This run uses the ASAP7 PDK with modified .lib files. The gates' delay, capacitance and power values were changed, so the results differ from those of the original ASAP7. The other PDK files (.lef, .gds, wire RC) are unchanged.

### src/rtl/pulse_monitor_pkg.sv
// Shared constants and types for the pulse monitor.
// Covers the frame length, the statistic widths and the output FSM encoding.
package pulse_monitor_pkg;

    localparam int FRAME_LEN = 16;
    localparam int CNT_W     = 4;
    localparam int ONES_W    = 5;
    localparam int RISE_W    = 4;
    localparam int RUN_W     = 5;

    localparam logic [CNT_W-1:0] LAST_BIT = CNT_W'(FRAME_LEN - 1);

    typedef enum logic {
        EMPTY = 1'b0,
        FULL  = 1'b1
    } out_state_t;

    function automatic logic [RUN_W-1:0] max_of(input logic [RUN_W-1:0] a,
                                                input logic [RUN_W-1:0] b);
        return (a > b) ? a : b;
    endfunction

endpackage

### src/rtl/pulse_monitor_if.sv
// Result channel of the pulse monitor.
// Carries the completed word, its statistics and the valid/ready handshake.
interface pulse_monitor_if;
    import pulse_monitor_pkg::*;

    logic [FRAME_LEN-1:0] word_out;
    logic [ONES_W-1:0]    ones_count;
    logic [RISE_W-1:0]    rise_count;
    logic [RUN_W-1:0]     max_run;
    logic                 word_valid;
    logic                 word_ready;

    modport master (
        output word_out,
        output ones_count,
        output rise_count,
        output max_run,
        output word_valid,
        input  word_ready
    );

    modport slave (
        input  word_out,
        input  ones_count,
        input  rise_count,
        input  max_run,
        input  word_valid,
        output word_ready
    );

endinterface

### src/rtl/frame_stats_acc.sv
// Per-bit accumulator for ones, 0->1 rises and the longest run of ones in a frame.
// Asserting first restarts every statistic from the current bit alone.
module frame_stats_acc
    import pulse_monitor_pkg::*;
(
    input  logic              clock,
    input  logic              reset_n,
    input  logic              pulse_bit,
    input  logic              first,
    input  logic              step,
    output logic [ONES_W-1:0] ones,
    output logic [RISE_W-1:0] rise,
    output logic [RUN_W-1:0]  max_run
);

    logic             prev_bit;
    logic [RUN_W-1:0] run;
    logic [RUN_W-1:0] next_run;

    always_comb begin
        next_run = '0;
        if (first) begin
            next_run = RUN_W'(pulse_bit);
        end else if (pulse_bit) begin
            next_run = run + RUN_W'(1);
        end
    end

    // A rise needs a previous bit inside the same frame, so the first bit never counts.
    always_ff @(posedge clock or negedge reset_n) begin
        if (!reset_n) begin
            ones     <= '0;
            rise     <= '0;
            max_run  <= '0;
            run      <= '0;
            prev_bit <= 1'b0;
        end else if (step) begin
            if (first) begin
                ones    <= ONES_W'(pulse_bit);
                rise    <= '0;
                max_run <= next_run;
            end else begin
                ones    <= ones + ONES_W'(pulse_bit);
                rise    <= rise + RISE_W'(pulse_bit & ~prev_bit);
                max_run <= max_of(max_run, next_run);
            end
            run      <= next_run;
            prev_bit <= pulse_bit;
        end
    end

endmodule

### src/rtl/pulse_monitor.sv
// Assembles 16-bit MSB-first frames from a serial pulse stream.
// Each completed frame and its statistics are offered one cycle later on a valid/ready channel.
module pulse_monitor
    import pulse_monitor_pkg::*;
#(
    parameter int WIDTH = FRAME_LEN
) (
    input  logic clock,
    input  logic reset_n,
    input  logic enable,
    input  logic sync,
    input  logic pulse_in,
    input  logic clear_overrun,
    output logic overrun,
    pulse_monitor_if.master res
);

    logic [WIDTH-1:0]  shift;
    logic [CNT_W-1:0]  bit_cnt;
    logic              frame_done;
    logic              first_bit;
    logic              transfer;
    logic              take_word;
    logic              drop_word;
    logic [ONES_W-1:0] acc_ones;
    logic [RISE_W-1:0] acc_rise;
    logic [RUN_W-1:0]  acc_max_run;
    out_state_t        state;

    assign first_bit      = sync || (bit_cnt == '0);
    assign transfer       = res.word_valid && res.word_ready;
    assign take_word      = frame_done && ((state == EMPTY) || transfer);
    assign drop_word      = frame_done && (state == FULL) && !transfer;
    assign res.word_valid = (state == FULL);

    // frame_done marks the cycle after the last bit, when shift and the accumulators hold the full frame.
    always_ff @(posedge clock or negedge reset_n) begin
        if (!reset_n) begin
            shift      <= '0;
            bit_cnt    <= '0;
            frame_done <= 1'b0;
        end else begin
            frame_done <= enable && !sync && (bit_cnt == LAST_BIT);
            if (enable) begin
                if (sync) begin
                    shift   <= {{(WIDTH-1){1'b0}}, pulse_in};
                    bit_cnt <= CNT_W'(1);
                end else begin
                    shift   <= {shift[WIDTH-2:0], pulse_in};
                    bit_cnt <= bit_cnt + CNT_W'(1);
                end
            end
        end
    end

    frame_stats_acc u_stats (
        .clock     (clock),
        .reset_n   (reset_n),
        .pulse_bit (pulse_in),
        .first     (first_bit),
        .step      (enable),
        .ones      (acc_ones),
        .rise      (acc_rise),
        .max_run   (acc_max_run)
    );

    // Output holder: a finished frame is taken when the slot is empty or being emptied on the same edge, otherwise it is dropped.
    always_ff @(posedge clock or negedge reset_n) begin
        if (!reset_n) begin
            state          <= EMPTY;
            res.word_out   <= '0;
            res.ones_count <= '0;
            res.rise_count <= '0;
            res.max_run    <= '0;
            overrun        <= 1'b0;
        end else begin
            if (take_word) begin
                res.word_out   <= shift;
                res.ones_count <= acc_ones;
                res.rise_count <= acc_rise;
                res.max_run    <= acc_max_run;
            end

            if (drop_word) begin
                overrun <= 1'b1;
            end else if (clear_overrun) begin
                overrun <= 1'b0;
            end

            case (state)
                EMPTY: begin
                    if (take_word) begin
                        state <= FULL;
                    end
                end
                FULL: begin
                    if (transfer && !frame_done) begin
                        state <= EMPTY;
                    end
                end
                default: state <= EMPTY;
            endcase
        end
    end

endmodule

### src/flat_wrapper.sv
// flat-port wrapper written by rule: the top's interface ports become plain ports
module pulse_monitor_flat import pulse_monitor_pkg::*;
#(
    parameter int WIDTH = FRAME_LEN
)
  (clock, reset_n, enable, sync, pulse_in, clear_overrun, overrun, res_word_out, res_ones_count, res_rise_count, res_max_run, res_word_valid, res_word_ready);
  pulse_monitor_if res_i ();
  input  logic clock;
  input  logic reset_n;
  input  logic enable;
  input  logic sync;
  input  logic pulse_in;
  input  logic clear_overrun;
  output logic overrun;
  output wire logic [$bits(res_i.word_out)-1:0] res_word_out;
  output wire logic [$bits(res_i.ones_count)-1:0] res_ones_count;
  output wire logic [$bits(res_i.rise_count)-1:0] res_rise_count;
  output wire logic [$bits(res_i.max_run)-1:0] res_max_run;
  output wire logic [$bits(res_i.word_valid)-1:0] res_word_valid;
  input wire logic [$bits(res_i.word_ready)-1:0] res_word_ready;
  assign res_word_out = res_i.word_out;
  assign res_ones_count = res_i.ones_count;
  assign res_rise_count = res_i.rise_count;
  assign res_max_run = res_i.max_run;
  assign res_word_valid = res_i.word_valid;
  assign res_i.word_ready = res_word_ready;
  pulse_monitor #(.WIDTH(WIDTH)) u_core (.clock(clock), .reset_n(reset_n), .enable(enable), .sync(sync), .pulse_in(pulse_in), .clear_overrun(clear_overrun), .overrun(overrun), .res(res_i));
endmodule
### config.mk
export PLATFORM = asap7
export DESIGN_NAME = pulse_monitor_flat
export DESIGN_NICKNAME = d
export VERILOG_FILES = /design/src/rtl/pulse_monitor_pkg.sv /design/src/rtl/pulse_monitor_if.sv /design/src/rtl/frame_stats_acc.sv /design/src/rtl/pulse_monitor.sv /design/src/flat_wrapper.sv
export SDC_FILE = /design/constraint.sdc
export NUM_CORES = 1
export LEC_CHECK = 0
export BC_NLDM_LIB_FILES = /design/modified/asap7sc7p5t_AO_RVT_FF_nldm_211120.lib /design/modified/asap7sc7p5t_INVBUF_RVT_FF_nldm_220122.lib /design/modified/asap7sc7p5t_OA_RVT_FF_nldm_211120.lib /design/modified/asap7sc7p5t_SIMPLE_RVT_FF_nldm_211120.lib /design/modified/asap7sc7p5t_SEQ_RVT_FF_nldm_220123.lib
export BUFFER_PORTS_ARGS = -buffer_cell BUFx3_ASAP7_75t_R
export CORE_MARGIN = 3
export CORE_UTILIZATION = 25
export CORNER = BC
export DETAILED_ROUTE_END_ITERATION = 8
export GPL_ROUTABILITY_DRIVEN = 0
export PLACE_DENSITY_LB_ADDON = 0.12
export SKIP_CTS_REPAIR_TIMING = 1
export SLEW_MARGIN = 40
export SYNTH_ARGS = -nofsm -noshare
export SYNTH_HDL_FRONTEND = slang
export SYNTH_SLANG_ARGS = --single-unit
### constraint.sdc
# times in ps, capacitances in fF
create_clock -name clock -period 220 [get_ports clock]
set_clock_uncertainty 15 [all_clocks]
set_input_delay 22 -clock clock [delete_from_list [all_inputs] [get_ports clock]]
set_output_delay 22 -clock clock [all_outputs]
set_load 3 [all_outputs]
### asap7_excerpts/config.mk
# Excerpt of asap7/config.mk
# The design's config.mk overrides what is set with ?=.
export DONT_USE_CELLS          = *x1p*_ASAP7* *xp*_ASAP7*
export DONT_USE_CELLS          += SDF* ICG*
export MIN_ROUTING_LAYER       ?= M2
export MIN_CLK_ROUTING_LAYER   ?= M4
export MAX_ROUTING_LAYER       ?= M7
### asap7_excerpts/tech.lef
# Excerpt of asap7/lef/asap7_tech_1x_201209.lef
LAYER M1
  TYPE ROUTING ;
  DIRECTION VERTICAL ;
  PITCH 0.036 ;
  WIDTH 0.018 ;
END M1
LAYER M2
  TYPE ROUTING ;
  DIRECTION HORIZONTAL ;
  WIDTH 0.018 ;
  PITCH 0.045 0.036 ;
END M2
LAYER M3
  TYPE ROUTING ;
  DIRECTION VERTICAL ;
  PITCH 0.036 ;
  WIDTH 0.018 ;
END M3
LAYER M4
  TYPE ROUTING ;
  DIRECTION HORIZONTAL ;
  PITCH 0.048 ;
  WIDTH 0.024 ;
END M4
LAYER M5
  TYPE ROUTING ;
  DIRECTION VERTICAL ;
  PITCH 0.048 ;
  WIDTH 0.024 ;
END M5
LAYER M6
  TYPE ROUTING ;
  DIRECTION HORIZONTAL ;
  PITCH 0.064 ;
  WIDTH 0.032 ;
END M6
LAYER M7
  TYPE ROUTING ;
  DIRECTION VERTICAL ;
  PITCH 0.064 ;
  WIDTH 0.032 ;
  TYPE ROUTING ;
  DIRECTION VERTICAL ;
END M7
# Excerpt of asap7/lef/asap7sc7p5t_28_R_1x_220121a.lef
SITE asap7sc7p5t
  CLASS CORE ;
  SIZE 0.054 BY 0.270 ;
END asap7sc7p5t
### asap7_excerpts/setRC.tcl
# Excerpt of asap7/setRC.tcl
# kohm/um and fF/um, for estimates until the routed wires are extracted.
set_layer_rc -layer M2 -resistance 4.62311E-02 -capacitance 1.84542E-01
set_layer_rc -layer M3 -resistance 3.63251E-02 -capacitance 1.53955E-01
set_layer_rc -layer M4 -resistance 2.03083E-02 -capacitance 1.89434E-01
set_layer_rc -layer M5 -resistance 1.93005E-02 -capacitance 1.71593E-01
set_layer_rc -layer M6 -resistance 1.18619E-02 -capacitance 1.76146E-01
set_layer_rc -layer M7 -resistance 1.25311E-02 -capacitance 1.47030E-01
set_wire_rc -signal -resistance 3.23151E-02 -capacitance 1.73323E-01
set_wire_rc -clock -resistance 5.13971E-02 -capacitance 1.44549E-01
### asap7_excerpts/modified/cells.lib
/* Modified .lib (not the original ASAP7 values) */
/* Excerpt of the modified library that the flow read. Cells: for some kinds of gate, the type with
   the most total area after synthesis of run 1. It also covers part of the worst setup path after
   synthesis of run 1. Delay tables are given for some arcs of that path, cut to the rows and
   columns near its slews and loads. Where several tables fit an arc's edges, the slowest sets its
   delay; tables that set no delay on this path are left out. The other tables are samples, cut to
   their first index points. Units and nominal conditions, the same in each file, are given once.
   Other cells, attributes and tables are omitted. */
/* /design/modified/asap7sc7p5t_AO_RVT_FF_nldm_211120.lib (modified) */
library (asap7sc7p5t_AO_RVT_FF_nldm_211120) {
  delay_model : table_lookup;
  capacitive_load_unit (1,ff);
  leakage_power_unit : "1pW";
  time_unit : "1ps";
  voltage_unit : "1V";
  nom_voltage : 0.77;
  lu_table_template (delay_template_7x7_x1) {
    variable_1 : input_net_transition;
    variable_2 : total_output_net_capacitance;
  }
  cell (AO21x2_ASAP7_75t_R) {
    area : 0.10206;
    leakage_power () {
      value : 101.415;
    }
    pin (Y) {
      direction : output;
      function : "(A1 * A2) + (B)";
      max_capacitance : 92.16;
      timing () {
        related_pin : "B";
        timing_sense : positive_unate;
        timing_type : combinational;
        when : "(!A1 * A2)";
        cell_rise (delay_template_7x7_x1) {
          index_1 ("5, 10");
          index_2 ("1.44, 2.88");
          values ( \
            "10.8767, 12.9588", \
            "12.3244, 14.4048" \
          );
        }
      }
    }
    pin (A1) {
      direction : input;
      capacitance : 0.514297;
      rise_capacitance : 0.514297;
      fall_capacitance : 0.508713;
    }
    pin (A2) {
      direction : input;
      capacitance : 0.527513;
      rise_capacitance : 0.52745;
      fall_capacitance : 0.527513;
    }
    pin (B) {
      direction : input;
      capacitance : 0.527723;
      rise_capacitance : 0.521751;
      fall_capacitance : 0.527723;
    }
  }
}
/* /design/modified/asap7sc7p5t_INVBUF_RVT_FF_nldm_220122.lib (modified) */
library (asap7sc7p5t_INVBUF_RVT_FF_nldm_211120) {
  lu_table_template (delay_template_7x7_x1) {
    variable_1 : input_net_transition;
    variable_2 : total_output_net_capacitance;
  }
  cell (BUFx2_ASAP7_75t_R) {
    area : 0.0729;
    leakage_power () {
      value : 86.1088;
    }
    pin (Y) {
      direction : output;
      function : "A";
      max_capacitance : 92.16;
    }
    pin (A) {
      direction : input;
      capacitance : 0.582812;
      rise_capacitance : 0.582812;
      fall_capacitance : 0.582473;
    }
  }
  cell (BUFx6f_ASAP7_75t_R) {
    area : 0.1458;
    pin (Y) {
      direction : output;
      function : "A";
      max_capacitance : 184.32;
      timing () {
        related_pin : "A";
        timing_sense : positive_unate;
        timing_type : combinational;
        cell_rise (delay_template_7x7_x1) {
          index_1 ("5, 10, 20, 40");
          index_2 ("2.88, 5.76, 11.52");
          values ( \
            "12.074, 13.9086, 17.0811", \
            "13.7756, 15.6009, 18.7459", \
            "16.5136, 18.3601, 21.5187", \
            "20.2647, 22.1629, 25.4006" \
          );
        }
      }
    }
    pin (A) {
      direction : input;
      capacitance : 1.34649;
      rise_capacitance : 1.34649;
      fall_capacitance : 1.34292;
    }
  }
  cell (INVx1_ASAP7_75t_R) {
    area : 0.04374;
    leakage_power () {
      value : 33.2685;
    }
    pin (Y) {
      direction : output;
      function : "!A";
      max_capacitance : 46.08;
      timing () {
        related_pin : "A";
        timing_sense : negative_unate;
        timing_type : combinational;
        cell_rise (delay_template_7x7_x1) {
          index_1 ("5, 10");
          index_2 ("0.72, 1.44");
          values ( \
            "7.20728, 9.94776", \
            "9.2583, 12.2814" \
          );
        }
      }
    }
    pin (A) {
      direction : input;
      capacitance : 0.69739;
      rise_capacitance : 0.697352;
      fall_capacitance : 0.69739;
    }
  }
}
/* /design/modified/asap7sc7p5t_OA_RVT_FF_nldm_211120.lib (modified) */
library (asap7sc7p5t_OA_RVT_FF_nldm_211120) {
  lu_table_template (delay_template_7x7_x1) {
    variable_1 : input_net_transition;
    variable_2 : total_output_net_capacitance;
  }
  power_lut_template (power_template_7x7_x1) {
    variable_1 : input_transition_time;
    variable_2 : total_output_net_capacitance;
  }
  cell (OA211x2_ASAP7_75t_R) {
    area : 0.11664;
    pin (Y) {
      direction : output;
      function : "(A1 * B * C) + (A2 * B * C)";
      max_capacitance : 92.16;
      timing () {
        related_pin : "A1";
        timing_sense : positive_unate;
        timing_type : combinational;
        cell_rise (delay_template_7x7_x1) {
          index_1 ("10, 20, 40");
          index_2 ("1.44, 2.88, 5.76");
          values ( \
            "27.2201, 30.8734, 37.1444", \
            "30.8009, 34.5429, 40.7903", \
            "36.6818, 40.4759, 46.7977" \
          );
        }
      }
    }
    pin (A1) {
      direction : input;
      capacitance : 0.454579;
      rise_capacitance : 0.450777;
      fall_capacitance : 0.454579;
    }
    pin (A2) {
      direction : input;
      capacitance : 0.479152;
      rise_capacitance : 0.478856;
      fall_capacitance : 0.479152;
    }
    pin (B) {
      direction : input;
      capacitance : 0.367094;
      rise_capacitance : 0.367094;
      fall_capacitance : 0.361444;
    }
    pin (C) {
      direction : input;
      capacitance : 0.375699;
      rise_capacitance : 0.375699;
      fall_capacitance : 0.368879;
    }
  }
  cell (OA21x2_ASAP7_75t_R) {
    area : 0.10206;
    leakage_power () {
      value : 126.681;
    }
    pin (Y) {
      direction : output;
      function : "(A1 * B) + (A2 * B)";
      max_capacitance : 92.16;
      internal_power () {
        related_pin : "B";
        when : "(!A1 * A2)";
        rise_power (power_template_7x7_x1) {
          index_1 ("5, 10");
          index_2 ("1.44, 2.88");
          values ( \
            "0.225522, 0.235959", \
            "0.219394, 0.229138" \
          );
        }
      }
    }
    pin (A1) {
      direction : input;
      capacitance : 0.51942;
      rise_capacitance : 0.512501;
      fall_capacitance : 0.51942;
    }
    pin (A2) {
      direction : input;
      capacitance : 0.544732;
      rise_capacitance : 0.544732;
      fall_capacitance : 0.544674;
    }
    pin (B) {
      direction : input;
      capacitance : 0.53451;
      rise_capacitance : 0.53451;
      fall_capacitance : 0.528572;
    }
  }
}
/* /design/modified/asap7sc7p5t_SIMPLE_RVT_FF_nldm_211120.lib (modified) */
library (asap7sc7p5t_SIMPLE_RVT_FF_nldm_250407) {
  lu_table_template (delay_template_7x7) {
    variable_1 : input_net_transition;
    variable_2 : total_output_net_capacitance;
  }
  power_lut_template (power_template_7x7) {
    variable_1 : input_transition_time;
    variable_2 : total_output_net_capacitance;
  }
  cell (AND3x1_ASAP7_75t_R) {
    area : 0.08748;
    cell_leakage_power : 53.5203;
    leakage_power () {
      value : 53.5203;
    }
    pin (Y) {
      direction : output;
      function : "(A * B * C)";
      max_capacitance : 46.08;
    }
    pin (A) {
      direction : input;
      capacitance : 0.54879;
      rise_capacitance : 0.548034;
      fall_capacitance : 0.54879;
    }
    pin (B) {
      direction : input;
      capacitance : 0.514455;
      rise_capacitance : 0.514455;
      fall_capacitance : 0.505072;
    }
    pin (C) {
      direction : input;
      capacitance : 0.54215;
      rise_capacitance : 0.54215;
      fall_capacitance : 0.532122;
    }
  }
  cell (AND4x1_ASAP7_75t_R) {
    area : 0.10206;
    pin (Y) {
      direction : output;
      function : "(A * B * C * D)";
      max_capacitance : 46.08;
      timing () {
        related_pin : "B";
        timing_sense : positive_unate;
        timing_type : combinational;
        cell_rise (delay_template_7x7) {
          index_1 ("20, 40");
          index_2 ("0.72, 1.44");
          values ( \
            "29.9497, 33.6645", \
            "33.9516, 37.7734" \
          );
        }
      }
    }
    pin (A) {
      direction : input;
      capacitance : 0.552376;
      rise_capacitance : 0.551366;
      fall_capacitance : 0.552376;
    }
    pin (B) {
      direction : input;
      capacitance : 0.515642;
      rise_capacitance : 0.515642;
      fall_capacitance : 0.506785;
    }
    pin (C) {
      direction : input;
      capacitance : 0.514173;
      rise_capacitance : 0.514173;
      fall_capacitance : 0.504531;
    }
    pin (D) {
      direction : input;
      capacitance : 0.529247;
      rise_capacitance : 0.529247;
      fall_capacitance : 0.518992;
    }
  }
  cell (NAND2x1_ASAP7_75t_R) {
    area : 0.08748;
    cell_leakage_power : 81.7855;
    leakage_power () {
      value : 81.7855;
    }
    pin (Y) {
      direction : output;
      function : "(!A) + (!B)";
      max_capacitance : 46.08;
      timing () {
        related_pin : "A";
        timing_sense : negative_unate;
        timing_type : combinational;
        cell_rise (delay_template_7x7) {
          index_1 ("20, 40, 80");
          index_2 ("0.72, 1.44");
          values ( \
            "10.5731, 12.6342", \
            "14.1836, 16.8324", \
            "19.4593, 22.9338" \
          );
        }
      }
      internal_power () {
        related_pin : "B";
        rise_power (power_template_7x7) {
          index_1 ("5, 10");
          index_2 ("0.72, 1.44, 2.88");
          values ( \
            "0.305611, 0.334131, 0.360227", \
            "0.278735, 0.303479, 0.332261" \
          );
        }
      }
    }
    pin (A) {
      direction : input;
      capacitance : 1.28399;
      rise_capacitance : 1.28399;
      fall_capacitance : 1.24392;
    }
    pin (B) {
      direction : input;
      capacitance : 1.28585;
      rise_capacitance : 1.28394;
      fall_capacitance : 1.28585;
    }
  }
  cell (NOR2x1_ASAP7_75t_R) {
    area : 0.08748;
    cell_leakage_power : 48.1665;
    leakage_power () {
      value : 48.1665;
    }
    pin (Y) {
      direction : output;
      function : "(!A * !B)";
      max_capacitance : 46.08;
    }
    pin (A) {
      direction : input;
      capacitance : 1.04586;
      rise_capacitance : 1.01064;
      fall_capacitance : 1.04586;
    }
    pin (B) {
      direction : input;
      capacitance : 1.06002;
      rise_capacitance : 1.06002;
      fall_capacitance : 1.05814;
    }
  }
  cell (NOR3x1_ASAP7_75t_R) {
    area : 0.16038;
    pin (Y) {
      direction : output;
      function : "(!A * !B * !C)";
      max_capacitance : 46.08;
      timing () {
        related_pin : "C";
        timing_sense : negative_unate;
        timing_type : combinational;
        cell_fall (delay_template_7x7) {
          index_1 ("5, 10, 20");
          index_2 ("2.88, 5.76");
          values ( \
            "20.4253, 29.8779", \
            "22.5086, 31.9874", \
            "26.8238, 36.3414" \
          );
        }
      }
    }
    pin (A) {
      direction : input;
      capacitance : 1.37782;
      rise_capacitance : 1.37782;
      fall_capacitance : 1.3733;
    }
    pin (B) {
      direction : input;
      capacitance : 1.34063;
      rise_capacitance : 1.29333;
      fall_capacitance : 1.34063;
    }
    pin (C) {
      direction : input;
      capacitance : 1.30291;
      rise_capacitance : 1.25047;
      fall_capacitance : 1.30291;
    }
  }
  cell (OR3x1_ASAP7_75t_R) {
    area : 0.08748;
    cell_leakage_power : 80.8154;
    leakage_power () {
      value : 80.8154;
    }
    pin (Y) {
      direction : output;
      function : "(A) + (B) + (C)";
      max_capacitance : 46.08;
      timing () {
        related_pin : "A";
        timing_sense : positive_unate;
        timing_type : combinational;
        cell_rise (delay_template_7x7) {
          index_1 ("5, 10");
          index_2 ("0.72, 1.44, 2.88");
          values ( \
            "9.3864, 11.3421, 15.0079", \
            "10.7087, 12.6669, 16.3396" \
          );
        }
      }
    }
    pin (A) {
      direction : input;
      capacitance : 0.77136;
      rise_capacitance : 0.77136;
      fall_capacitance : 0.769911;
    }
    pin (B) {
      direction : input;
      capacitance : 0.723561;
      rise_capacitance : 0.709723;
      fall_capacitance : 0.723561;
    }
    pin (C) {
      direction : input;
      capacitance : 0.762596;
      rise_capacitance : 0.747132;
      fall_capacitance : 0.762596;
    }
  }
  cell (TIEHIx1_ASAP7_75t_R) {
    area : 0.04374;
    cell_leakage_power : 0.942682;
    leakage_power () {
      value : 0.942682;
    }
    pin (H) {
      direction : output;
      function : "1";
    }
  }
  cell (XOR2x2_ASAP7_75t_R) {
    area : 0.16038;
    cell_leakage_power : 132.485;
    leakage_power () {
      value : 132.485;
    }
    pin (Y) {
      direction : output;
      function : "(A * !B) + (!A * B)";
      max_capacitance : 92.16;
      timing () {
        related_pin : "A";
        timing_sense : non_unate;
        timing_type : combinational;
        cell_rise (delay_template_7x7) {
          index_1 ("5, 10, 20");
          index_2 ("1.44, 2.88, 5.76");
          values ( \
            "32.1551, 35.7538, 41.8799", \
            "34.1977, 37.8021, 43.927", \
            "37.7499, 41.3574, 47.4861" \
          );
        }
      }
    }
    pin (A) {
      direction : input;
      capacitance : 1.10537;
      rise_capacitance : 1.01978;
      fall_capacitance : 1.10537;
    }
    pin (B) {
      direction : input;
      capacitance : 1.20073;
      rise_capacitance : 1.20073;
      fall_capacitance : 1.19347;
    }
  }
}
/* /design/modified/asap7sc7p5t_SEQ_RVT_FF_nldm_220123.lib (modified) */
library (asap7sc7p5t_SEQ_RVT_FF_nldm_220123) {
  lu_table_template (delay_template_7x7) {
    variable_1 : input_net_transition;
    variable_2 : total_output_net_capacitance;
  }
  power_lut_template (passive_power_template_7x1) {
    variable_1 : input_transition_time;
  }
  cell (DFFASRHQNx1_ASAP7_75t_R) {
    area : 0.37908;
    leakage_power () {
      value : 219.272;
    }
    pin (QN) {
      direction : output;
      function : "IQN";
      max_capacitance : 46.08;
      timing () {
        related_pin : "CLK";
        timing_sense : non_unate;
        timing_type : rising_edge;
        cell_rise (delay_template_7x7) {
          index_1 ("5, 10");
          index_2 ("2.88, 5.76, 11.52");
          values ( \
            "35.6552, 43.1072, 55.7837", \
            "36.8317, 44.2822, 56.9872" \
          );
        }
      }
    }
    pin (CLK) {
      direction : input;
      capacitance : 0.49812;
      rise_capacitance : 0.49812;
      fall_capacitance : 0.497928;
      internal_power () {
        when : "(!D * !RESETN * !SETN * !QN)";
        rise_power (passive_power_template_7x1) {
          index_1 ("5, 10, 20");
          values ( \
            "0.25422, 0.250542, 0.246979" \
          );
        }
      }
    }
    pin (D) {
      direction : input;
      capacitance : 0.617195;
      rise_capacitance : 0.617195;
      fall_capacitance : 0.614306;
    }
    pin (RESETN) {
      direction : input;
      capacitance : 0.79488;
      rise_capacitance : 0.79488;
      fall_capacitance : 0.7923;
    }
    pin (SETN) {
      direction : input;
      capacitance : 1.15282;
      rise_capacitance : 1.15049;
      fall_capacitance : 1.15282;
    }
    ff (IQN,IQNN) {
      clear : "!SETN";
      clocked_on : "CLK";
      next_state : "!D";
      preset : "!RESETN";
    }
  }
}
# results with the modified .lib
# --- Cells and area after synthesis of run 1, for the excerpt's cell types ---
synth_cell_usage:
  columns: ["cell", "n", "area_um2"]
  rows:
  - ["DFFASRHQNx1", 72, 27.294]
  - ["OA21x2", 37, 3.776]
  - ["NAND2x1", 31, 2.712]
  - ["OR3x1", 28, 2.449]
  - ["INVx1", 48, 2.100]
  - ["BUFx2", 15, 1.094]
  - ["OA211x2", 7, 0.816]
  - ["AND3x1", 6, 0.525]
  - ["NOR2x1", 6, 0.525]
  - ["AO21x2", 5, 0.510]
  - ["XOR2x2", 3, 0.481]
  - ["NOR3x1", 2, 0.321]
  - ["BUFx6f", 1, 0.146]
  - ["AND4x1", 1, 0.102]
  - ["TIEHIx1", 1, 0.044]
  - ["other types (18)", 62, 7.086]
  - ["all cells", 325, 49.980]

# --- Worst setup path after synthesis of run 1, arc by arc ---
# No wires, ideal clock.
synth_path_start:
  path_kind: "reg2reg"
  launch_clk_at_ps: 0.0
synth_arcs:
  columns: ["cell", "pins", "edges", "input_slew_ps", "fanout", "load_cap_fF", "arc_delay_ps", "out_arrival_ps"]
  rows:
  - ["DFFASRHQNx1", "CLK -> QN", "rise -> rise", 0.0, 7, 5.21, 40.5, 40.5]
  - ["AND4x1", "B -> Y", "rise -> rise", 31.3, 1, 1.35, 35.5, 76.0]
  - ["BUFx6f", "A -> Y", "rise -> rise", 18.8, 8, 6.84, 18.6, 94.6]
  - ["NOR3x1", "C -> Y", "rise -> fall", 11.3, 6, 5.34, 31.2, 125.8]
  - ["NAND2x1", "A -> Y", "fall -> rise", 50.0, 1, 0.38, 14.1, 140.0]
  - ["OA211x2", "C -> Y", "rise -> rise", 14.1, 6, 3.29, 32.9, 172.8]
  - ["OA211x2", "A1 -> Y", "rise -> rise", 20.6, 1, 0.52, 28.6, 201.4]
  - ["AO21x2", "B -> Y", "rise -> rise", 9.9, 1, 0.62, 11.1, 212.5]
synth_path_end:
  arrival_time_ps: 212.5
  required_ps: 193.7
  slack_ps: -18.8

# results with the modified .lib
==> results of run 1 <==
metal layers:
layer	global-route usage [%]	vias to the layer above
M6	0	0
M1	-	1285
M3	6.25	101
M7	0	-
M2	6.87	1899
M5	1.43	0
M4	1.10	38
synthesized netlist by cell type:
master	instances	share of area [%]
OA21x2	37	7.6
OAI22x1	1	0.29
AO21x1	4	0.70
XOR2x2	3	0.96
BUFx6f	1	0.29
NAND3x1	1	0.32
XNOR2x1	1	0.35
BUFx2	15	2.2
DFFASRHQNx1	72	55
NOR3x1	2	0.64
AND2x2	4	0.70
TIEHIx1	1	0.088
OA211x2	7	1.6
AO32x1	2	0.47
NOR2x1	6	1.1
OR5x1	2	0.47
INVx2	1	0.12
AOI21x1	3	0.70
XNOR2x2	2	0.64
OR4x2	3	0.70
NAND2x1	31	5.4
OAI21x1	25	5.8
OR4x1	2	0.41
AND4x1	1	0.20
AND3x1	6	1.1
BUFx4f	2	0.47
INVx1	48	4.2
AO21x2	5	1.0
OR2x2	5	0.88
OR3x1	28	4.9
AO221x1	1	0.29
OR3x4	1	0.26
OA22x2	2	0.58
flip-flops by register name (all words and copies together), names as in the netlist:
| register | flops |
|---|---|
| u_core.res.word_valid | 1 |
| u_core.frame_done | 1 |
| u_core.u_stats.run | 5 |
| u_core.res.rise_count | 4 |
| u_core.res.ones_count | 5 |
| u_core.res.word_out | 16 |
| u_core.u_stats.max_run | 5 |
| u_core.u_stats.rise | 4 |
| u_core.res.max_run | 5 |
| u_core.u_stats.ones | 5 |
| u_core.overrun | 1 |
| u_core.shift | 16 |
| u_core.bit_cnt | 4 |
path summary, 6_finish.rpt:
kind | end | slack (ps) | cells past startpoint | from
worst max register to register | u_core.u_stats.max_run[1]$_DFFE_PN0P_ | -14 | 7 | u_core.bit_cnt[2]$_DFFE_PN0P_
max in group asynchronous | u_core.res.ones_count[3]$_DFFE_PN0P_ | 133 | 5 | reset_n
worst max-delay path | u_core.u_stats.max_run[1]$_DFFE_PN0P_ | -14 | 7 | u_core.bit_cnt[2]$_DFFE_PN0P_
worst min register to register | u_core.shift[0]$_DFFE_PN0P_ | 20 | 1 | u_core.shift[0]$_DFFE_PN0P_
min in group asynchronous | u_core.u_stats.run[3]$_DFFE_PN0P_ | 12 | 5 | reset_n
worst min-delay path | u_core.res.word_valid$_DFF_PN0_ | 6 | 5 | res_word_ready
power by group:
part           internal [mW]  switching [mW]  leakage, nW
combinational          0.374           0.338         21.4
clock                  0.282           0.186         1.88
sequential             0.453          0.0560         9.17
total                   1.11           0.579         32.4
critical path: cells and delay by family, from the launching register on:
family | cells | cell delay, ps
compound gates | 4 | 108
buf+inv | 1 | 19
flops | 1 | 34
simple gates | 2 | 52
final cells by class:
cell class | count | area (sq um) | area share (%)
multi-input combinational | 185 | 19.2 | 30.0
clock buffer | 14 | 2.08 | 3.25
clock inverter | 2 | 0.146 | 0.228
sequential | 72 | 27.3 | 42.6
tap | 102 | 2.97 | 4.64
inverter | 49 | 2.16 | 3.37
tie | 72 | 3.15 | 4.91
timing repair buffer | 81 | 7.07 | 11.0
cells by family after synthesis:
| logic type | synth area share (%) |
|---|---|
| AO/OA/AOI/OAI | 19.1 |
| XOR/XNOR | 1.95 |
| buffers and inverters | 7.26 |
| flip-flops | 54.6 |
| other | 0.0875 |
| AND/OR/NAND/NOR | 17.0 |
cell usage in the layout (no fill, tap or decap), types with 5 or more instances in the layout:
cell type,n
INVx1,48
AO21x2,5
OA211x2,7
OR2x2,5
OA21x2,37
TIEHIx1,72
NAND2x1,31
BUFx4,9
BUFx2,13
DFFASRHQNx1,72
OAI21x1,25
OR3x1,28
AND3x1,6
NOR2x1,5
BUFx3,65
through the flow:
| stage | cell area [sq um] | setup WS, ps | cells |
|---|---|---|---|
| detailed placement | 60.7 | -11.2 | 546 |
| floorplan | 53.3 | -17.8 | 396 |
| global placement | 60.7 | -9.47 | 546 |
| finish | 64.1 | -14.1 | 577 |
| global route | 64.1 | -18.6 | 577 |
| CTS | 63.0 | -15.2 | 562 |
==> summary.txt, run 1 <==
Layout
  – Fin util: 33.0%
  – # fillers: 945
  – Synthesis-to-finish area growth: 28.2%
  – Share of layout cells above drive strength 1: 35.6%
  – Diode count: 0
  – Nets@finish: 477

Timing
  – Slew Limit Fails: 0
  – Min setup slack post-route: -14.1 ps
  – Setup TNS: -66.1 ps
  – Number of setup violations in the final report: 5
  – Worst slew margin relative to its limit: 66.9%
  – Max Clk Rate: 4270 MHz
  – Minimum clock period: 234 ps
  – RSZ-0062 raised after global routing: yes
  – Fin crit share: 106%
  – Hold Fails Final Rpt: 0
  – Hold WS: 5.81 ps
  – Actual slew at the worst max-slew pin: 106 ps

Clock tree
  – TritonCTS clock tree: built
  – Latest clock arrival within the worst-skew pair: 52 ps
  – Clk buf depth: 2
  – Total CTS buffers: 9
  – Clock root buffer: BUFx4
  – # clock sinks: 72
  – Clock-pin slew on the worst setup and hold paths: 19 ps
  – H-tree Lvls: 3

Power and ir drop
  – Maximum vdd drop: 4.63 mV
  – Lkg Pwr: 32.4 nW
  – Pwr dens: 26,300 nW/um^2
  – Power Total: 1.69 mW

Routing
  – Max layer used: M5
  – DRC violations left: 0
  – Post-DR vias/cell: 5.76
  – M4 WL post-DR: 58 um
  – DR WL/cell: 1.80 um
  – Wl on M2: 428 um
  – Routed Antenna Nets: 0
  – DR pass1 iterations: 3
  – M3 wire len: 513 um
  – Via count: 3,323
  – WL final: 1040 um
  – First DRT Iteration DRCs: 96

Placement
  – PortBufs: 38
  – DPL Wire Length: 765 um

GRT
  – GRT Total Usage: 3.20%
  – Grt ovf: 0
  – Number of global-route vias before repair: 3,000
  – Global-route wire length before repair: 1650 um
  – Largest net degree at the start of global routing: 31

Outcome
  – Failing checks: negative setup slack
  – Status: complete, but fails checks

Yosys
  – Register area share after synthesis: 54.6%
  – Mapped Cells: 325
  – Avg Cell Area, Syn: 0.154 sq um
  – Syn Std Cell Area: 50.0 sq um
  – Distinct cell type count after synthesis: 33
  – Yosys warns: 1
  – Synthesis-stage register bit count: 72

Floorplanning
  – Die area: 406 sq um
  – Initial core utilization: 25.8%
  – Die Span X: 20.1 um
  – Placeable core region: 194 sq um
  – Floorplan row count: 51
  – Top Ports: 39
  – Chip height: 20.1 um

Setup path
  – Crit. End Element: flip-flop
  – Arrival time worst endpoint: 267 ps
  – Ordered list of cells on the worst path: AND4x1 -> BUFx6f -> OR4x2 -> OA22x2 -> OA21x2 -> OA211x2 -> AO21x2
  – Slowest stage delay, CP: 37 ps
  – Critical path class: reg -> reg
  – Peak fanout along the critical path: 7
  – Slowest CP cell: OA211x2
  – CP required: 253 ps
  – Crit path launch type: flip-flop

Min path
  – Worst hold-check path type: in -> reg

Job
  – Maxcap violations: 0
(Power assumes the default switching activity.)
==> run 2, diff against run 1 <==
- MAX_ROUTING_LAYER: default -> M5
- PLACE_DENSITY_LB_ADDON: 0.12 -> default
# results with the modified .lib
==> run 2 against run 1 <==
Net effect:
- the flow still finishes with violations (negative setup slack)
- sequential share of layout area rose by 0.20 points
- total power grew 0.50%
- die area did not move
- clock power grew 3%
- sequential power barely moved
- flip-flop and latch count stayed put
- count of clock-buffer cells in the layout increased by 1
- first-iteration DRC count fell by 16%
==> summary.txt, run 2 (synthesis gave the netlist of run 1 again) <==
Placement
  – PortBufs: 38
  – DPL Wire Length: 738 um

Setup path
  – Peak fanout along the critical path: 7
  – CP required: 253 ps
  – Arrival time worst endpoint: 267 ps
  – Critical path class: reg -> reg
  – Crit. End Element: flip-flop
  – Crit path launch type: flip-flop

Floorplanning
  – Top Ports: 39
  – Die area: 406 sq um
  – Placeable core region: 194 sq um
  – Initial core utilization: 25.8%
  – Floorplan row count: 51
  – Chip height: 20.1 um
  – Die Span X: 20.1 um

Routing
  – Post-DR vias/cell: 5.74
  – DRC violations left: 0
  – First DRT Iteration DRCs: 81
  – Routed Antenna Nets: 0
  – Via count: 3,287
  – WL final: 971 um
  – DR pass1 iterations: 4
  – DR WL/cell: 1.69 um

Timing
  – Max Clk Rate: 4260 MHz
  – Hold Fails Final Rpt: 0
  – Worst slew margin relative to its limit: 74.5%
  – Actual slew at the worst max-slew pin: 81.5 ps
  – Slew Limit Fails: 0
  – Min setup slack post-route: -14.5 ps
  – Hold WS: 2.66 ps
  – RSZ-0062 raised after global routing: yes
  – Fin crit share: 107%
  – Minimum clock period: 235 ps
  – Number of setup violations in the final report: 5

Layout
  – Diode count: 0
  – Nets@finish: 473
  – Synthesis-to-finish area growth: 27.6%
  – Commonest cells after routing, fill and taps aside: 72 x DFFASRHQNx1, 72 x TIEHIx1, 63 x BUFx3, 48 x INVx1, 37 x OA21x2
  – # fillers: 903
  – Share of layout cells above drive strength 1: 35.0%
  – Top Registers: u_core.res.word_out (16), u_core.shift (16)

GRT
  – Global-route wire length before repair: 1540 um
  – Largest net degree at the start of global routing: 32
  – Number of global-route vias before repair: 3,038
  – GRT Total Usage: 3.84%
  – Grt ovf: 0

Outcome
  – Status: complete, but fails checks
  – Failing checks: negative setup slack

Clock tree
  – Clock-pin slew on the worst setup and hold paths: 19 ps
  – Latest clock arrival within the worst-skew pair: 51 ps
  – Clk buf depth: 2
  – # clock sinks: 72
  – H-tree Lvls: 3
  – Total CTS buffers: 9
  – Clock root buffer: BUFx4
  – TritonCTS clock tree: built

Power and ir drop
  – Maximum vdd drop: 4.56 mV
  – Power Total: 1.70 mW
  – Lkg Pwr: 32.0 nW
  – Pwr dens: 26,600 nW/um^2

Min path
  – Worst hold-check path type: in -> reg

Job
  – Maxcap violations: 0
-- run 2: changes by cell type in the layout (fill, tap and decap cells not counted), sizes merged --
cell,delta
INV,-1
BUF,-3
-- run 2: worst max-delay path, cell delays in order, from the launching register on --
cell and delay [ps]:
DFFASRHQNx1 34, AND4x1 25, BUFx6f 20, OR4x2 29
OA22x2 26, OA21x2 28, OA211x2 36, AO21x2 17
-- run 2: path summary, 6_finish.rpt --
path | from | endpoint | depth (start not counted) | slack (ps)
worst max register to register | u_core.bit_cnt[0]$_DFFE_PN0P_ | u_core.u_stats.max_run[2]$_DFFE_PN0P_ | 7 | -15
max in group asynchronous | reset_n | u_core.u_stats.run[0]$_DFFE_PN0P_ | 5 | 145
worst min-delay path | clear_overrun | u_core.overrun$_DFFE_PN0P_ | 5 | 3
worst min register to register | u_core.shift[15]$_DFFE_PN0P_ | u_core.shift[15]$_DFFE_PN0P_ | 1 | 19
worst max-delay path | u_core.bit_cnt[0]$_DFFE_PN0P_ | u_core.u_stats.max_run[2]$_DFFE_PN0P_ | 7 | -15
min in group asynchronous | reset_n | u_core.u_stats.rise[1]$_DFFE_PN0P_ | 5 | 12
-- run 2: area by class of cell --
class                      count  area (sq um)  share of cell area [%]
multi-input combinational    185          19.2                    30.1
inverter                      49          2.16                    3.38
tie                           72          3.15                    4.94
timing repair buffer          77          6.68                    10.5
tap                          102          2.97                    4.66
sequential                    72          27.3                    42.8
clock inverter                 1         0.102                   0.160
clock buffer                  15          2.22                    3.48
-- run 2: per-stage QoR --
step | utilization (%) | setup slack (ps) | std cells | instance area, sq um | setup TNS, ps
after CTS | 32.4 | -14.7 | 561 | 62.9 | -70.9
final | 32.9 | -14.5 | 573 | 63.8 | -70.8
after floorplan | - | -17.8 | 396 | 53.3 | -89.2
after global placement | 31.2 | -7.28 | 545 | 60.6 | -36.1
after global routing | 32.9 | -19.2 | 573 | 63.8 | -92.2
after detailed placement | 31.2 | -11.0 | 545 | 60.6 | -52.5
-- run 2: layer usage --
layer	wire length [um]	up-vias	part of all wire [%]	GRT usage, %
M2	386	1848	40	6.28
M6	0	0	0	-
M3	492	127	51	5.98
M7	0	-	0	-
M5	27	0	2.8	0.902
M4	64	34	6.6	1.18
M1	-	1278	-	-
-- run 2: power by group --
part           leakage [nW]  internal [mW]  switching [mW]
clock                  1.98          0.299           0.181
combinational          20.9          0.370           0.337
sequential             9.17          0.453          0.0561
==> run 3, diff against run 2 <==
- CORE_UTILIZATION: 25 -> 53
- CTS_CLUSTER_SIZE: default -> 16
- PLACE_DENSITY: default -> 0.77
- RECOVER_POWER: default -> 25
# results with the modified .lib
==> run 3 against run 2 <==
Net effect:
- largest cell class unchanged
- the flow still finishes with violations (negative setup slack)
- via count grew 2.6%
- largest power group unchanged
- critical endpoint is now u_core.u_stats.max_run[1]$_DFFE_PN0P_
- routed wire length down 6.3%
- count of clock-buffer cells in the layout down 5
==> summary.txt, run 3 (synthesis gave the netlist of run 1 again) <==
Outcome
  – Status: complete, but fails checks
  – Failing checks: negative setup slack

Routing
  – DRC violations left: 0
  – WL final: 910 um
  – First DRT Iteration DRCs: 76
  – Post-DR vias/cell: 6.21
  – DR pass1 iterations: 4
  – DR WL/cell: 1.68 um
  – Via count: 3,372
  – Routed Antenna Nets: 0

Floorplanning
  – Initial core utilization: 54.7%
  – Chip height: 15.7 um
  – Floorplan row count: 35
  – Die area: 247 sq um
  – Top Ports: 39
  – Die Span X: 15.7 um
  – Placeable core region: 91.3 sq um

Layout
  – Non-Filler Instances: 543
  – Synthesis-to-finish area growth: 23.8%
  – Diode count: 0
  – Top Registers: u_core.res.word_out (16), u_core.shift (16)
  – Share of layout cells above drive strength 1: 35.3%
  – Final Instance Area: 61.9 sq um
  – Commonest cells after routing, fill and taps aside: 72 x DFFASRHQNx1, 72 x TIEHIx1, 63 x BUFx3, 48 x INVx1, 37 x OA21x2
  – Nets@finish: 476

Setup path
  – Reg2reg path depth: 7
  – Crit. End Element: flip-flop
  – Reg2Reg Setup Slack: -19 ps
  – Peak fanout along the critical path: 8
  – CP required: 246 ps
  – Crit path launch type: flip-flop
  – Worst R2R Start: u_core.bit_cnt[1]$_DFFE_PN0P_
  – Arrival time worst endpoint: 265 ps
  – Critical path class: reg -> reg
  – Reg2reg end: u_core.u_stats.max_run[1]$_DFFE_PN0P_

Clock tree
  – Latest clock arrival within the worst-skew pair: 51 ps
  – Total CTS buffers: 9
  – Clk buf depth: 2
  – Clock-pin slew on the worst setup and hold paths: 30 ps
  – Clock root buffer: BUFx2
  – H-tree Lvls: 3
  – # clock sinks: 72
  – TritonCTS clock tree: built

Timing
  – Hold WS: 6.21 ps
  – RSZ-0062 raised after global routing: yes
  – Min setup slack post-route: -18.6 ps
  – Hold Fails Final Rpt: 0
  – Number of setup violations in the final report: 5
  – Actual slew at the worst max-slew pin: 133 ps
  – Worst slew margin relative to its limit: 58.3%
  – Slew Limit Fails: 0
  – Setup TNS: -90.8 ps
  – Minimum clock period: 239 ps
  – Fin crit share: 108%
  – Max Clk Rate: 4190 MHz

GRT
  – Global-route wire length before repair: 1460 um
  – Largest net degree at the start of global routing: 40
  – Number of global-route vias before repair: 2,990
  – GRT Total Usage: 5.85%
  – Grt ovf: 0

Placement
  – Cells after DPL: 513
  – Dpl cell area: 59.6 sq um
  – DPL Wire Length: 675 um
  – PortBufs: 38

Power and ir drop
  – Lkg Pwr: 31.1 nW
  – P_int: 0.922 mW
  – Power Total: 1.49 mW
  – Maximum vdd drop: 7.73 mV
  – Clock share of power: 18.6%
  – Register share of total power: 34.1%
  – Pwr dens: 24,200 nW/um^2
  – Fraction of power consumed by combinational cells: 47.3%
  – Psw: 0.573 mW
  – Sw Share: 38.3%

Min path
  – Hold Path Origin: res_word_ready
  – Worst hold-check path type: in -> reg
  – Hold path cells: 5
  – Worst Hold Path EP: u_core.res.word_valid$_DFF_PN0_

Job
  – Maxcap violations: 0
-- run 3: changes by cell type in the layout (fill, tap and decap cells not counted) --
cell / before / now
BUFx2: 13 / 25
BUFx4: 9 / 0
INVx3: 0 / 4
BUFx16f: 2 / 0
BUFx12: 1 / 0
BUFx6f: 2 / 1
BUFx8: 2 / 1
-- run 3: layer usage --
| layer | up-vias | GRT usage, % | wire length [um] |
|---|---|---|---|
| M4 | 35 | 1.59 | 75 |
| M3 | 167 | 9.14 | 469 |
| M5 | 0 | 1.11 | 28 |
| M6 | 0 | - | 0 |
| M1 | 1281 | - | - |
| M7 | - | - | 0 |
| M2 | 1889 | 9.95 | 336 |
-- run 3: power by group through the flow --
stage	Sequential, mW	Clock (mW)	Combinational, mW
after floorplan	0.521	0	0.435
after global placement	0.519	0	0.701
after detailed placement	0.521	0	0.707
after CTS	0.511	0.280	0.709
after global routing	0.516	0.295	0.746
final	0.509	0.278	0.707
-- run 3: layout make-up --
class / instances / area [sq um]
Clock inverter: 5 / 0.394
Tap cell: 70 / 2.04
Timing Repair Buffer: 80 / 6.82
Sequential cell: 72 / 27.3
Tie cell: 72 / 3.15
Inverter: 49 / 2.16
Fill cell: 491 / 29.5
Multi-Input combinational cell: 185 / 19.2
Clock buffer: 10 / 0.831
-- run 3: how the worst max path moves through the flow --
| stage | start | end | slack [ps] |
|---|---|---|---|
| final | u_core.bit_cnt[1]$_DFFE_PN0P_ | u_core.u_stats.max_run[1]$_DFFE_PN0P_ | -19 |
| after global routing | u_core.bit_cnt[3]$_DFFE_PN0P_ | u_core.u_stats.max_run[3]$_DFFE_PN0P_ | -24 |
| after CTS | u_core.bit_cnt[3]$_DFFE_PN0P_ | u_core.u_stats.max_run[3]$_DFFE_PN0P_ | -20 |
| after detailed placement | u_core.bit_cnt[3]$_DFFE_PN0P_ | u_core.u_stats.max_run[2]$_DFFE_PN0P_ | -16 |
| after global placement | u_core.bit_cnt[3]$_DFFE_PN0P_ | u_core.u_stats.max_run[4]$_DFFE_PN0P_ | -12 |
| after floorplan | u_core.bit_cnt[0]$_DFFE_PN0P_ | u_core.u_stats.max_run[1]$_DFFE_PN0P_ | -18 |
-- run 3: stage by stage --
stage | worst slack [ps] | util, %
after floorplan | -17.8 | -
after global placement | -11.9 | 65.3
after detailed placement | -15.7 | 65.3
after CTS | -19.6 | 66.6
after global routing | -24.5 | 67.8
final | -18.6 | 67.8
-- run 3: worst max-delay path, stage by stage, from the launching register on --
cell and delay [ps]:
DFFASRHQNx1 36, AND4x1 32, BUFx6f 19, OA21x2 26, OAI21x1 11, OA211x2 44
OAI21x1 26, AO21x2 17
